File: config.mk
export PLATFORM = ihp-sg13g2
export DESIGN_NAME = alu_issue_stage
export DESIGN_NICKNAME = d
export VERILOG_FILES = /design/src/rtl/alu_pkg.sv /design/src/rtl/tiny_alu.sv /design/src/rtl/alu_issue_stage.sv
export SDC_FILE = /design/constraint.sdc
export NUM_CORES = 1
export LEC_CHECK = 0
export BUFFER_PORTS_ARGS = -buffer_cell sg13g2_buf_2
export CAP_MARGIN = 5
export CORE_UTILIZATION = 30
export DETAILED_ROUTE_END_ITERATION = 10
export GPL_TIMING_DRIVEN = 0
export PLACE_DENSITY_LB_ADDON = 0.2
export SYNTH_ARGS = -nofsm -noshare
export SYNTH_HDL_FRONTEND = slang
export SYNTH_SLANG_ARGS = --single-unit
File: constraint.sdc
create_clock -name clk_i -period 1.78 [get_ports clk_i]
set_input_delay 0.267 -clock clk_i [delete_from_list [all_inputs] [get_ports clk_i]]
set_output_delay 0.267 -clock clk_i [all_outputs]
set_load 0.02 [all_outputs]
File: src/rtl/alu_pkg.sv
`default_nettype none
// ============================================================================
//  Module   : alu_pkg
//  Purpose  : Shared ALU opcode encoding, flag bit positions and the
//             stage-1 operand record used by the issue stage.
//  Revision : 1.0 - initial release
// ============================================================================
package alu_pkg;

    typedef enum logic [1:0] {
        ALU_ADD = 2'b00,
        ALU_SUB = 2'b01,
        ALU_AND = 2'b10,
        ALU_OR  = 2'b11
    } alu_op_e;

    // Bit positions inside the 4-bit {N,Z,C,O} flag vector
    localparam int FLAG_N = 3;
    localparam int FLAG_Z = 2;
    localparam int FLAG_C = 1;
    localparam int FLAG_O = 0;

    // Operation as captured by the operand register
    typedef struct packed {
        alu_op_e    op;
        logic [7:0] a;
        logic [7:0] b;
        logic       use_acc;
        logic       wr_acc;
    } s1_entry_t;

endpackage : alu_pkg
`default_nettype wire

File: src/rtl/tiny_alu.sv
`default_nettype none
// ============================================================================
//  Module   : tiny_alu
//  Purpose  : 8-bit combinational ALU (ADD/SUB/AND/OR) producing {N,Z,C,O}.
//             SUB is computed as A + ~B + 1, so C=1 means "no borrow".
//             C and O are forced to 0 for the logic operations.
//  Revision : 1.0 - initial release
// ============================================================================
module tiny_alu
    import alu_pkg::*;
(
    input  alu_op_e    op_i,
    input  logic [7:0] a_i,
    input  logic [7:0] b_i,
    output logic [7:0] res_o,
    output logic [3:0] flags_o
);

    logic [8:0] w_sum;
    logic [7:0] w_res;
    logic       w_carry;
    logic       w_ovf;

    // Result, carry and signed overflow for the selected operation
    always_comb begin
        w_sum   = 9'h000;
        w_res   = 8'h00;
        w_carry = 1'b0;
        w_ovf   = 1'b0;
        case (op_i)
            ALU_ADD: begin
                w_sum   = {1'b0, a_i} + {1'b0, b_i};
                w_res   = w_sum[7:0];
                w_carry = w_sum[8];
                w_ovf   = (a_i[7] == b_i[7]) && (w_res[7] != a_i[7]);
            end
            ALU_SUB: begin
                w_sum   = {1'b0, a_i} + {1'b0, ~b_i} + 9'd1;
                w_res   = w_sum[7:0];
                w_carry = w_sum[8];
                w_ovf   = (a_i[7] != b_i[7]) && (w_res[7] != a_i[7]);
            end
            ALU_AND: w_res = a_i & b_i;
            ALU_OR:  w_res = a_i | b_i;
            default: w_res = 8'h00;
        endcase
    end

    // Pack result and flag vector
    always_comb begin
        res_o           = w_res;
        flags_o         = 4'h0;
        flags_o[FLAG_N] = w_res[7];
        flags_o[FLAG_Z] = (w_res == 8'h00);
        flags_o[FLAG_C] = w_carry;
        flags_o[FLAG_O] = w_ovf;
    end

endmodule : tiny_alu
`default_nettype wire

File: src/rtl/alu_issue_stage.sv
`default_nettype none
// ============================================================================
//  Module   : alu_issue_stage
//  Purpose  : Two-stage issue/writeback wrapper around tiny_alu with an 8-bit
//             accumulator. Stage 1 holds operands, the ALU sits between the
//             stages, stage 2 holds result/flags for the downstream consumer.
//             The accumulator is written at the same edge an op leaves stage
//             1, so a following op already in stage 1 reads the new value.
//  Revision : 1.0 - initial release
// ============================================================================
module alu_issue_stage
    import alu_pkg::*;
#(
    parameter logic [7:0] ACC_INIT = 8'h00
)(
    input  logic       clk_i,
    input  logic       rst_i,
    input  logic       in_valid_i,
    output logic       in_ready_o,
    input  logic [1:0] op_i,
    input  logic [7:0] a_i,
    input  logic [7:0] b_i,
    input  logic       use_acc_i,
    input  logic       wr_acc_i,
    input  logic       acc_clr_i,
    output logic       out_valid_o,
    input  logic       out_ready_i,
    output logic [7:0] res_o,
    output logic [3:0] flags_o,
    output logic [7:0] acc_o
);

    s1_entry_t  s1_q,       s1_d;
    logic       s1_valid_q, s1_valid_d;
    logic       s2_valid_q, s2_valid_d;
    logic [7:0] res_q,      res_d;
    logic [3:0] flags_q,    flags_d;
    logic [7:0] acc_q,      acc_d;

    logic       w_s1_adv;
    logic       w_accept;
    logic [7:0] w_alu_a;
    logic [7:0] w_alu_res;
    logic [3:0] w_alu_flags;

    // Handshake: stage 1 empties whenever stage 2 is free or being drained
    always_comb begin
        w_s1_adv   = s1_valid_q && (!s2_valid_q || out_ready_i);
        in_ready_o = !s1_valid_q || w_s1_adv;
        w_accept   = in_valid_i && in_ready_o;
        w_alu_a    = s1_q.use_acc ? acc_q : s1_q.a;
    end

    tiny_alu u_alu (
        .op_i    (s1_q.op),
        .a_i     (w_alu_a),
        .b_i     (b_i_unused_guard(s1_q.b)),
        .res_o   (w_alu_res),
        .flags_o (w_alu_flags)
    );

    function automatic logic [7:0] b_i_unused_guard(input logic [7:0] v);
        return v;
    endfunction

    // Next-state for both pipeline stages and the accumulator
    always_comb begin
        s1_d       = s1_q;
        s1_valid_d = s1_valid_q;
        s2_valid_d = s2_valid_q;
        res_d      = res_q;
        flags_d    = flags_q;
        acc_d      = acc_q;

        if (w_accept) begin
            s1_valid_d = 1'b1;
            s1_d.op    = alu_op_e'(op_i);
            s1_d.a     = a_i;
            s1_d.b     = b_i;
            s1_d.use_acc = use_acc_i;
            s1_d.wr_acc  = wr_acc_i;
        end else if (w_s1_adv) begin
            s1_valid_d = 1'b0;
        end

        if (w_s1_adv) begin
            s2_valid_d = 1'b1;
            res_d      = w_alu_res;
            flags_d    = w_alu_flags;
        end else if (out_ready_i && s2_valid_q) begin
            s2_valid_d = 1'b0;
        end

        // Clear wins over a same-edge write; the advancing op has already
        // read the pre-clear value through w_alu_a.
        if (acc_clr_i) begin
            acc_d = ACC_INIT;
        end else if (w_s1_adv && s1_q.wr_acc) begin
            acc_d = w_alu_res;
        end
    end

    // State registers with synchronous reset dropping any in-flight op
    always_ff @(posedge clk_i) begin
        if (rst_i) begin
            s1_q       <= '0;
            s1_valid_q <= 1'b0;
            s2_valid_q <= 1'b0;
            res_q      <= 8'h00;
            flags_q    <= 4'h0;
            acc_q      <= ACC_INIT;
        end else begin
            s1_q       <= s1_d;
            s1_valid_q <= s1_valid_d;
            s2_valid_q <= s2_valid_d;
            res_q      <= res_d;
            flags_q    <= flags_d;
            acc_q      <= acc_d;
        end
    end

    // Registered outputs
    always_comb begin
        out_valid_o = s2_valid_q;
        res_o       = res_q;
        flags_o     = flags_q;
        acc_o       = acc_q;
    end

endmodule : alu_issue_stage
`default_nettype wire

; ---- Word-level counts from Yosys, hierarchy flattened
; Index checks and enable logic that the tools add are counted.
[word_totals]
reg_bits = 42
in_bits = 25
wordCells = 46
[classes]
n_addsub = 3
eq_ne = 7
mux = 8
bitwise_logic = 3
n_reduce_logical = 15
[op_table]
columns = op, count
row1 = case mux 8 bit (4 select lines), 1
row2 = adder 8 x 8 -> 9 bit, 2
row3 = adder 9 x 1 -> 9 bit (second input constant), 1
row4 = AND 8 bit, 1
row5 = zero test 8 bit, 1
row6 = two-way mux 8 bit, 1
row7 = inverter 8 bit, 1
row8 = bitwise OR 8 bit, 1
row9 = logical AND 1 bit, 6
row10 = equality test 2 bit (second input constant), 2
row11 = two-way mux 1 bit, 4
row12 = case mux 1 bit (2 select lines), 2
row13 = nonzero test 2 bit, 2
row14 = != test 1 bit, 3
row15 = equality test 2 x 1 -> 1 bit (second input constant), 1
row16 = zero test 1 bit, 2
row17 = zero test 2 bit, 1
row18 = logical OR 1 bit, 2
row19 = OR reduction 2 bit, 1
row20 = equality test 1 bit, 1

; ---- Longest topological paths before layout
; Gate-level depths: netlist of run 1.
[logic_depth]
depth_word = 6
depth_mapped = 12
ltp_nobuf = 10

; ---- Modules after synthesis
; From an unflattened synthesis of run 1, not the netlist that was laid out.
[unflattened]
hier_cells = 365
hier_area_um2 = 5430.3
[modules_own_cells]
columns = module, instances, cells_per_inst, area_per_inst_um2
row1 = alu_issue_stage, 1, 196, 3808.4
row2 = tiny_alu, 1, 169, 1621.9

; ---- Least setup slack after synthesis of run 1
; No wires, ideal clock.
[synth_path]
path_kind = register -> register
startpoint = register s1_q[1] (netlist name)
endpoint = register flags_q[2] (netlist: flags_o[2])
setup_time_ns = 0.118
t_arrival_ns = 1.750
required_ns = 1.662
path_slack_ns = -0.088
stages_incl_launch_ff = 11
synth_period_minus_slack_ns = 1.868
path_cell_list = dfrbpq_1 -> buf_16 -> mux2_2 -> a221oi_1 -> a221oi_1 -> or4_1 -> a21oi_2 -> o21ai_1 -> mux2_1 -> a221oi_1 -> a21o_1
[synth_via]
elab_chain_cells = 5
[synth_rtl]
columns = element, line
row1 = start: declaration, alu_issue_stage.sv:33  ; s1_entry_t s1_q, s1_d;
row2 = start signal: assignment, alu_issue_stage.sv:106  ; s1_q <= '0;
row3 = start signal: assignment, alu_issue_stage.sv:113  ; s1_q <= s1_d;
row4 = two-way mux 8 bit (*), alu_issue_stage.sv:51  ; w_alu_a = s1_q.use_acc ? acc_q : s1_q.a;
row5 = adder 8 x 8 -> 9 bit, tiny_alu.sv:38  ; w_sum = {1'b0, a_i} + {1'b0, ~b_i} + 9'd1;
row6 = adder 9 x 1 -> 9 bit, tiny_alu.sv:38
row7 = case mux 8 bit (4 select lines) (*), tiny_alu.sv:30  ; case (op_i)
row8 = zero test 8 bit (*), tiny_alu.sv:54  ; flags_o[FLAG_Z] = (w_res == 8'h00);
row9 = end signal: assignment, alu_issue_stage.sv:117  ; flags_q <= flags_d;
row10 = end: declaration, alu_issue_stage.sv:37  ; logic [3:0] flags_q, flags_d;
; Mark *: on every way between the ends. The rest lies on a longest branch, timed or not.
; A chain may end at the register's enable or synchronous reset.

; ---- Worst setup path in the final report of run 1
; Ends and elaborated chain as after synthesis.

==> flow_metrics.py, run 1 <==
metrics = {
    "final_layout": {
        "insertedDiodeCount": 0,
        "drive_gt1_share_pct": 18.7,
        "stdcell_area_mm2": 0.00682,
        "layout.nets": 575,
        "final_common_cell": "nand2_1",
        "mostFrequentLayoutCells": "nand2_1 (74), buf_1 (59), buf_2 (57)",
        "seq_area_mm2": 0.00201,
        "nFillCells": 1135,
        "syn_to_final_growth_pct": 30.1,
        "multiInputGateArea_mm2": 0.00306,
    },
    "floorplanning": {
        "ioPinCount": 47,
        "rows": 34,
        "core_area_mm2": 0.0169,
        "die_width_um": 167,
        "die_y_um": 167,
        "start_util_pct": 31.0,
        "n_tap_cell": 0,
        "die_area_mm2": 0.0279,
    },
    "global_route": {
        "grt_pass1_vias": 3266,
        "antenna_found_initial": 0,
        "grt-ovfl-total": 0,
        "track_usage_pct": 6.85,
        "grt_max_degree": 9,
        "grt_pass1_wl_um": 21500,
    },
    "status": {
        "failed_checks": "negative setup slack",
        "status": "complete, but fails checks",
    },
    "synth": {
        "syn_area_per_cell_um2": 13.3,
        "yosysSeqAreaShare_pct": 38.3,
        "synth_area_mm2": 0.00524,
        "yosysWarningCount": 1,
        "synth_seq_cells": 41,
        "synth_cell_type_count": 30,
        "netlist_instances": 395,
    },
    "clock_tree": {
        "cts_hold_buffers": 0,
        "root_buffer": "buf_4",
        "cts_tree": "built",
        "cts_buffers": 9,
        "clk_pin_slew_ns": 0.06,
        "htreeDepth": 3,
        "clk_latency_ns": 0.24,
        "cts_sinks": 41,
        "cts_buffer_depth": 2,
    },
    "drt": {
        "drt_iter0_markers": 228,
        "wl_um": 14000,
        "dr.pass1.iters": 4,
        "drc": 0,
        "antenna_left": 0,
        "wire_per_inst_um": 25.2,
        "vias": 3238,
        "avgViaCountPerCell": 5.83,
    },
    "sta": {
        "rsz0062_at_grt": "true",
        "tightest_slew_ns": 0.367,
        "slew_headroom_pct": 85.4,
        "hold_violations": 0,
        "fin_skew_ns": 0.0166,
        "clock.fmax_mhz": 501,
        "drv_fanout": 0,
        "finalSetupViolations": 11,
        "finalWorstSetupSlack_ns": -0.216,
        "final_max_slew_viol_count": 0,
        "min_period_over_period_pct": 112,
        "hold_slack_ns": 0.188,
        "fin_crit_ns": 2.00,
        "fin_setup_tns_ns": -1.57,
    },
    "critical_path": {
        "rrSetupSlack_ns": -0.22,
        "path_class": "reg2reg",
        "crit_path_end_kind": "flip-flop",
        "required_ns": 1.90,
        "crit_arrival_ns": 2.11,
        "path_max_fanout": 7,
        "critPathLaunchType": "flip-flop",
        "r2r_cells": 15,
    },
    "placement": {
        "place_area_mm2": 0.00610,
        "hpwl_um": 10600,
        "place_ws_ns": -0.726,
        "gp_congestion": 0.475,
        "port_buffers": 46,
    },
    "power": {
        "ir_drop_v": 0.00726,
        "total_power_mw": 2.18,
        "power_leakage_nw": 648,
        "p_per_area_mw_per_mm2": 320,
    },
    "worst_hold_path": {
        "hold_depth": 3,
        "hold_path.class": "in2reg",
    },
    "flow_run": {
        "maxCapViolations": 0,
    },
}
-- report_power, final --
part / switching (mW) / total, mW / internal, mW
combinational: 0.242 / 0.437 / 0.194
sequential: 0.0189 / 1.31 / 1.29
clock: 0.239 / 0.438 / 0.198
total: 0.500 / 2.18 / 1.68
-- synth_stat cells (all sizes together) --
cell type | count | area share, %
tiehi | 1 | 0.14
nand4 | 6 | 1.2
and3 | 2 | 0.48
inv | 14 | 1.5
or2 | 5 | 0.87
nand3b | 3 | 0.73
and4 | 2 | 0.55
nor2b | 7 | 1.2
buf | 23 | 4.0
nand2 | 79 | 11
nor4 | 3 | 0.62
a22oi | 6 | 1.2
nand2b | 11 | 1.9
nand3 | 11 | 1.9
a21oi | 53 | 9.3
and2 | 13 | 2.3
nor3 | 14 | 2.4
o21ai | 28 | 4.8
mux2 | 12 | 4.2
a21o | 10 | 2.4
a221oi | 8 | 2.2
nor2 | 37 | 5.1
dfrbpq | 41 | 38
xnor2 | 3 | 0.83
or4 | 1 | 0.28
or3 | 2 | 0.48
-- registers in the layout (all words and copies together), names as in the netlist --
name,flops
out_valid_o,1
res_o,8
s1_valid_q,1
acc_o,8
flags_o,3
s1_q,20
-- kinds of logic (layout without fill, tap and decap cells) --
logic type             count (synthesis)  in the layout  synth area share [%]
XOR/XNOR                               3              3                 0.831
AO/OA/AOI/OAI                        105            105                  20.0
buffers and inverters                 37            157                  5.44
other                                  1             41                 0.139
multiplexers                          12             12                  4.19
flip-flops                            41             41                  38.3
AND/OR/NAND/NOR                      196            196                  31.0
-- per-layer routing --
layer | part of all wire, % | vias to the layer above | global-route usage [%] | wire length [um]
Metal5 | 0.38 | - | 0 | 53
Metal4 | 5.1 | 4 | 0 | 706
Metal1 | - | 1677 | - | -
Metal3 | 42 | 113 | 10.3 | 5840
Metal2 | 53 | 1444 | 18.0 | 7380
-- worst max-delay path, cell delays in order (launching register included) --
cell and delay (ns):
dfrbpq_2 0.22, buf_16 0.08, mux2_2 0.18, or2_1 0.14
nand4_1 0.10, nand4_1 0.15, a22oi_1 0.12, buf_2 0.12
buf_1 0.07, a221oi_1 0.04, buf_1 0.11, o21ai_1 0.11
a22oi_1 0.11, a221oi_1 0.10, buf_2 0.13, a21o_1 0.11
-- through the flow --
step / util (%) / cells
2_1_floorplan: - / 435
3_3_place_gp: 35.2 / 481
3_5_place_dp: 36.1 / 502
4_1_cts: 39.9 / 553
5_1_grt: 40.3 / 555
6_report: 40.3 / 555
-- final timing paths --
kind,start,to
min reg2reg,s1_q[16],s1_q[16]
max reg2reg,s1_q[1],flags_o[2]
max,s1_q[1],flags_o[2]
min,b_i[5],s1_q[7]
-- area by class of cell --
class	instances	area share, %
multi-input cells	316	44.8
flip-flops and latches	41	29.5
repair buffers	105	15.3
tie cells	41	4.37
plain buffers	22	2.42
clock buffers	9	1.92
inverters	14	1.12
clock inverters	7	0.559
-- timing repair --
action,CTS,global route
setup endpoints to repair,15,12
hold endpoints to repair,0,0
resized for setup,40,8
pin swaps,17,16
setup buffers,55,7
No activity file was read; power rests on OpenSTA's default activity.
==> inputs of run 2 (changes only) <==
clock period = 2.3 ns   (was 1.78 ns; I/O delays follow)
==> run 2 against run 1 <==
- the flow now finishes without violations
- hold slack better by 0.087 ns
- utilization fell by 2.4 points
- power is 25% lower
- cell area is 6.0% lower
- fmax down 8.2%
- critical path depth fell by 1
- flip-flop and latch count unchanged
- wire length shrank 3.7%
- first-iteration DRC count fell by 15%
- combinational power shrank 36%
- clock power is 22% lower
- global-route usage is 0.29 points lower
- critical endpoint unchanged
==> flow_metrics.py, run 2 (same netlist as run 1, synthesis figures left out) <==
metrics = {
    "status": {
        "status": "complete, no violations",
    },
    "sta": {
        "fin_crit_ns": 2.17,
        "clock.fmax_mhz": 460,
        "min_period_over_period_pct": 94.5,
        "fin_skew_ns": 0.00709,
        "finalWorstSetupSlack_ns": 0.126,
        "drv_fanout": 0,
        "final_max_slew_viol_count": 0,
        "tightest_slew_ns": 0.426,
        "finalSetupViolations": 0,
        "slew_headroom_pct": 83.0,
        "hold_violations": 0,
    },
    "global_route": {
        "track_usage_pct": 6.56,
        "grt-ovfl-total": 0,
        "grt_pass1_wl_um": 20700,
        "grt_pass1_vias": 3072,
        "grt_max_degree": 9,
        "antenna_found_initial": 0,
    },
    "flow_run": {
        "maxCapViolations": 0,
    },
    "clock_tree": {
        "cts_sinks": 41,
        "htreeDepth": 3,
        "clk_pin_slew_ns": 0.05,
        "root_buffer": "buf_4",
        "clk_latency_ns": 0.24,
        "cts_tree": "built",
        "cts_buffer_depth": 2,
        "cts_buffers": 9,
    },
    "drt": {
        "avgViaCountPerCell": 5.93,
        "dr.pass1.iters": 4,
        "routed.top_layer": "Metal5",
        "wl_metal3_um": 5610,
        "wl_um": 13500,
        "vias": 3164,
        "antenna_left": 0,
        "wl_metal4_um": 620,
        "wire_per_inst_um": 25.2,
        "drt_iter0_markers": 194,
        "wl_metal2_um": 7230,
        "drc": 0,
    },
    "final_layout": {
        "top_register": "s1_q",
        "drive_gt1_share_pct": 13.5,
        "largest_reg_flops": 20,
        "mostFrequentLayoutCells": "nand2_1 (79), buf_2 (56), a21oi_1 (51)",
        "final_common_cell": "nand2_1",
        "insertedDiodeCount": 0,
        "utilization_pct": 37.9,
        "instances_no_fill": 534,
        "layout.nets": 554,
        "stdcell_area_mm2": 0.00641,
        "nFillCells": 1173,
        "multiInputGateArea_mm2": 0.00295,
        "seq_area_mm2": 0.00201,
        "syn_to_final_growth_pct": 22.4,
    },
    "critical_path": {
        "path_class": "reg2reg",
        "critPathLaunchType": "flip-flop",
        "required_ns": 2.42,
        "path_max_fanout": 8,
        "crit_arrival_ns": 2.30,
        "crit_path_end_kind": "flip-flop",
    },
    "power": {
        "ir_drop_v": 0.00397,
        "p_per_area_mw_per_mm2": 255,
        "total_power_mw": 1.63,
        "power_leakage_nw": 664,
    },
    "placement": {
        "place_area_mm2": 0.00610,
        "place_ws_ns": -0.170,
        "dp.cells": 502,
        "gp_congestion": 0.481,
        "port_buffers": 46,
        "hpwl_um": 10700,
    },
    "floorplanning": {
        "die_area_mm2": 0.0279,
        "die_y_um": 167,
        "core_area_mm2": 0.0169,
        "die_width_um": 167,
        "ioPinCount": 47,
        "n_tap_cell": 0,
        "rows": 34,
        "start_util_pct": 31.0,
    },
    "worst_hold_path": {
        "hold_path.class": "in2reg",
    },
}
[run 2: cell types whose count changed in the layout (fill, tap and decap cells not counted), moves of 2 or more]
cell,before,now
buf_1,59,49
buf_8,8,0
a21oi_1,46,51
a21oi_2,7,2
nand2_1,74,79
nand2_2,5,0
nor2_1,32,36
nor2_2,5,1
nor3_1,10,14
nor3_2,4,0
buf_4,11,9
[run 2: cell type report]
cell class | count | share of cell area, %
Clock inverter | 7 | 0.594
Buffer | 23 | 3.26
Inverter | 14 | 1.19
Tie cell | 41 | 4.64
Timing Repair Buffer | 83 | 10.9
Multi-Input combinational cell | 316 | 46.0
Sequential cell | 41 | 31.3
Clock buffer | 9 | 2.04
[run 2: metal layers]
metal   GRT usage, %  up-vias
Metal4        0.0163        2
Metal2          17.6     1444
Metal3          9.61       86
Metal1             -     1632
Metal5             0        -
[run 2: metrics by stage]
step	hold slack, ns	TNS [ns]
after floorplan	0.276	0
after global placement	0.287	0
after detailed placement	0.291	-0.440
after CTS	0.262	0
after global routing	0.252	-0.00678
final	0.275	0
[run 2: worst max-delay path, stage by stage, from the launching register on]
cell and delay, ns:
dfrbpq_1 0.22, buf_16 0.09, buf_2 0.12, mux2_2 0.21, a221oi_1 0.16, buf_2 0.13, a221oi_1 0.13, buf_1 0.10
or3_1 0.14, a22oi_1 0.08, a21oi_1 0.08, o21ai_1 0.11, nand3_1 0.18, nor4_1 0.18, a21o_1 0.13
[run 2: power breakdown]
part | total [mW] | switching (mW) | internal (mW)
Sequential | 1.01 | 0.0141 | 0.999
Clock | 0.342 | 0.188 | 0.153
Combinational | 0.279 | 0.169 | 0.110
Total | 1.63 | 0.371 | 1.26
[run 2: timing repair]
action	in CTS	in global routing
pin swaps	5	7
gates resized for setup	2	6
hold buffers	0	0
setup endpoints to repair	5	9
setup buffers	9	7
hold endpoints to repair	0	0
[run 2: final timing paths]
check	to	slack, ns	cells after the start	startpoint
worst max-delay path	flags_o[2]	0.13	14	s1_q[1]
worst min-delay path	s1_q[7]	0.28	3	b_i[5]
worst max register to register	flags_o[2]	0.13	14	s1_q[1]
worst min register to register	flags_o[0]	0.30	2	flags_o[0]
==> inputs of run 3 (changes only) <==
RECOVER_POWER = 50   (was default)
==> run 3 against run 2 <==
- fmax is essentially flat
- utilization shrank 0.24 points
- final cell count is the same
==> flow_metrics.py, run 3 (same netlist as run 1, synthesis figures left out) <==
metrics = {
    "final_layout": {
        "drive_gt1_share_pct": 9.36,
        "insertedDiodeCount": 0,
        "seq_area_mm2": 0.00201,
        "nFillCells": 1177,
        "syn_to_final_growth_pct": 21.6,
        "instances_no_fill": 534,
        "top_register": "s1_q",
        "largest_reg_flops": 20,
        "final_common_cell": "nand2_1",
        "mostFrequentLayoutCells": "nand2_1 (79), buf_1 (71), a21oi_1 (51)",
        "multiInputGateArea_mm2": 0.00295,
        "layout.nets": 554,
    },
    "critical_path": {
        "path_cells": "buf_16 -> buf_2 -> mux2_2 -> a221oi_1 -> buf_2 -> a221oi_1 -> buf_1 -> or3_1 -> a22oi_1 -> a21oi_1 -> o21ai_1 -> nand3_1 -> nor4_1 -> a21o_1",
        "critPathLaunchType": "flip-flop",
        "crit_slowest_cell": "dfrbpq_1",
        "slowest_delay_ns": 0.22,
        "path_buf_inv": 4,
        "required_ns": 2.42,
        "path_class": "reg2reg",
        "crit_family": "compound AO/OA/AOI/OAI gates",
        "crit_arrival_ns": 2.30,
        "crit_path_end_kind": "flip-flop",
        "rrSetupSlack_ns": 0.12,
        "r2r_cells": 14,
        "path_max_fanout": 8,
        "crit_cells": 14,
    },
    "drt": {
        "dr.pass1.iters": 4,
        "antenna_left": 0,
        "wl_metal2_um": 7070,
        "wl_metal3_um": 5540,
        "wl_metal4_um": 774,
        "wire_per_inst_um": 25.2,
        "drt_iter0_markers": 190,
        "avgViaCountPerCell": 5.93,
        "drc": 0,
        "vias": 3164,
        "wl_um": 13400,
    },
    "power": {
        "ir_drop_v": 0.00397,
        "p_switching_mw": 0.370,
        "p_int_mw": 1.26,
        "p_sw_share_pct": 22.7,
        "p_per_area_mw_per_mm2": 256,
        "combPwrFrac_pct": 17.0,
        "total_power_mw": 1.63,
        "pwr-share-clk_pct": 20.9,
        "power_leakage_nw": 665,
        "p_seq_share_pct": 62.1,
    },
    "clock_tree": {
        "cts_hold_buffers": 0,
        "cts_sinks": 41,
        "cts_buffer_depth": 2,
        "clk_latency_ns": 0.24,
        "clk_pin_slew_ns": 0.05,
        "htreeDepth": 3,
        "root_buffer": "buf_4",
        "cts_buffers": 9,
        "cts_tree": "built",
    },
    "sta": {
        "tightest_slew_ns": 0.367,
        "fin_skew_ns": 0.00763,
        "drv_fanout": 0,
        "slew_headroom_pct": 85.4,
        "fin_setup_tns_ns": 0,
        "finalWorstSetupSlack_ns": 0.125,
        "hold_slack_ns": 0.276,
        "min_period_over_period_pct": 94.6,
        "final_max_slew_viol_count": 0,
        "fin_crit_ns": 2.18,
        "hold_violations": 0,
        "clock.fmax_mhz": 460,
        "finalSetupViolations": 0,
    },
    "global_route": {
        "grt_pass1_vias": 3072,
        "antenna_found_initial": 0,
        "grt_max_degree": 9,
        "grt-ovfl-total": 0,
        "grt_pass1_wl_um": 20700,
        "track_usage_pct": 6.56,
    },
    "placement": {
        "place_ws_ns": -0.170,
        "dp.cells": 502,
        "gp_congestion": 0.481,
        "port_buffers": 46,
        "hpwl_um": 10700,
    },
    "flow_run": {
        "maxCapViolations": 0,
    },
    "floorplanning": {
        "die_area_mm2": 0.0279,
        "rows": 34,
        "start_util_pct": 31.0,
        "core_area_mm2": 0.0169,
        "ioPinCount": 47,
        "die_y_um": 167,
        "die_width_um": 167,
        "n_tap_cell": 0,
    },
    "worst_hold_path": {
        "hold_depth": 3,
        "hold_path.class": "in2reg",
    },
    "status": {
        "status": "complete, no violations",
    },
}
-- run 3: cell count changes in the layout (fill, tap and decap cells not counted) --
cell / change
buf_2: -22
buf_1: +22
-- run 3: layer usage --
metal,vias to the layer above,GRT usage (%),share of wire (%)
Metal5,-,0,0.42
Metal4,7,0.0163,5.8
Metal3,111,9.61,41
Metal2,1417,17.6,53
Metal1,1629,-,-
-- run 3: final cells by class --
cell class	count	share of cell area (%)
multi-input cells	316	46.3
flip-flops and latches	41	31.5
clock buffers	9	2.05
repair buffers	83	10.4
tie cells	41	4.67
inverters	14	1.20
plain buffers	23	3.28
clock inverters	7	0.598
-- run 3: what timing repair did --
action | 4_1_cts | 5_1_grt
resized for setup | 2 | 6
gates cloned | 0 | 0
pin swaps | 5 | 7
setup endpoints to repair | 5 | 9
setup buffers | 9 | 7
-- run 3: worst min-delay path, cell delays in order --
cell and delay, ns:
buf_2 0.06, nand2_1 0.03, a21oi_1 0.05
-- run 3: worst paths after layout --
check,startpoint,to
worst max-delay path,s1_q[1],flags_o[2]
worst min-delay path,b_i[5],s1_q[7]
worst max register to register,s1_q[1],flags_o[2]
worst min register to register,flags_o[0],flags_o[0]
-- run 3: power by group through the flow --
stage | clock network [mW] | logic, mW | registers [mW]
floorplan | 0 | 0.165 | 1.03
global placement | 0 | 0.245 | 1.03
detailed placement | 0 | 0.262 | 1.03
CTS | 0.355 | 0.270 | 1.01
global route | 0.382 | 0.307 | 1.01
finish | 0.342 | 0.277 | 1.01
-- run 3: metrics by stage --
step                      util [%]  cell area, um2
final                         37.7            6370
after global routing          37.7            6370
after CTS                     37.5            6340
after detailed placement      36.1            6100
after global placement        35.2            5950
after floorplan                  -            5530
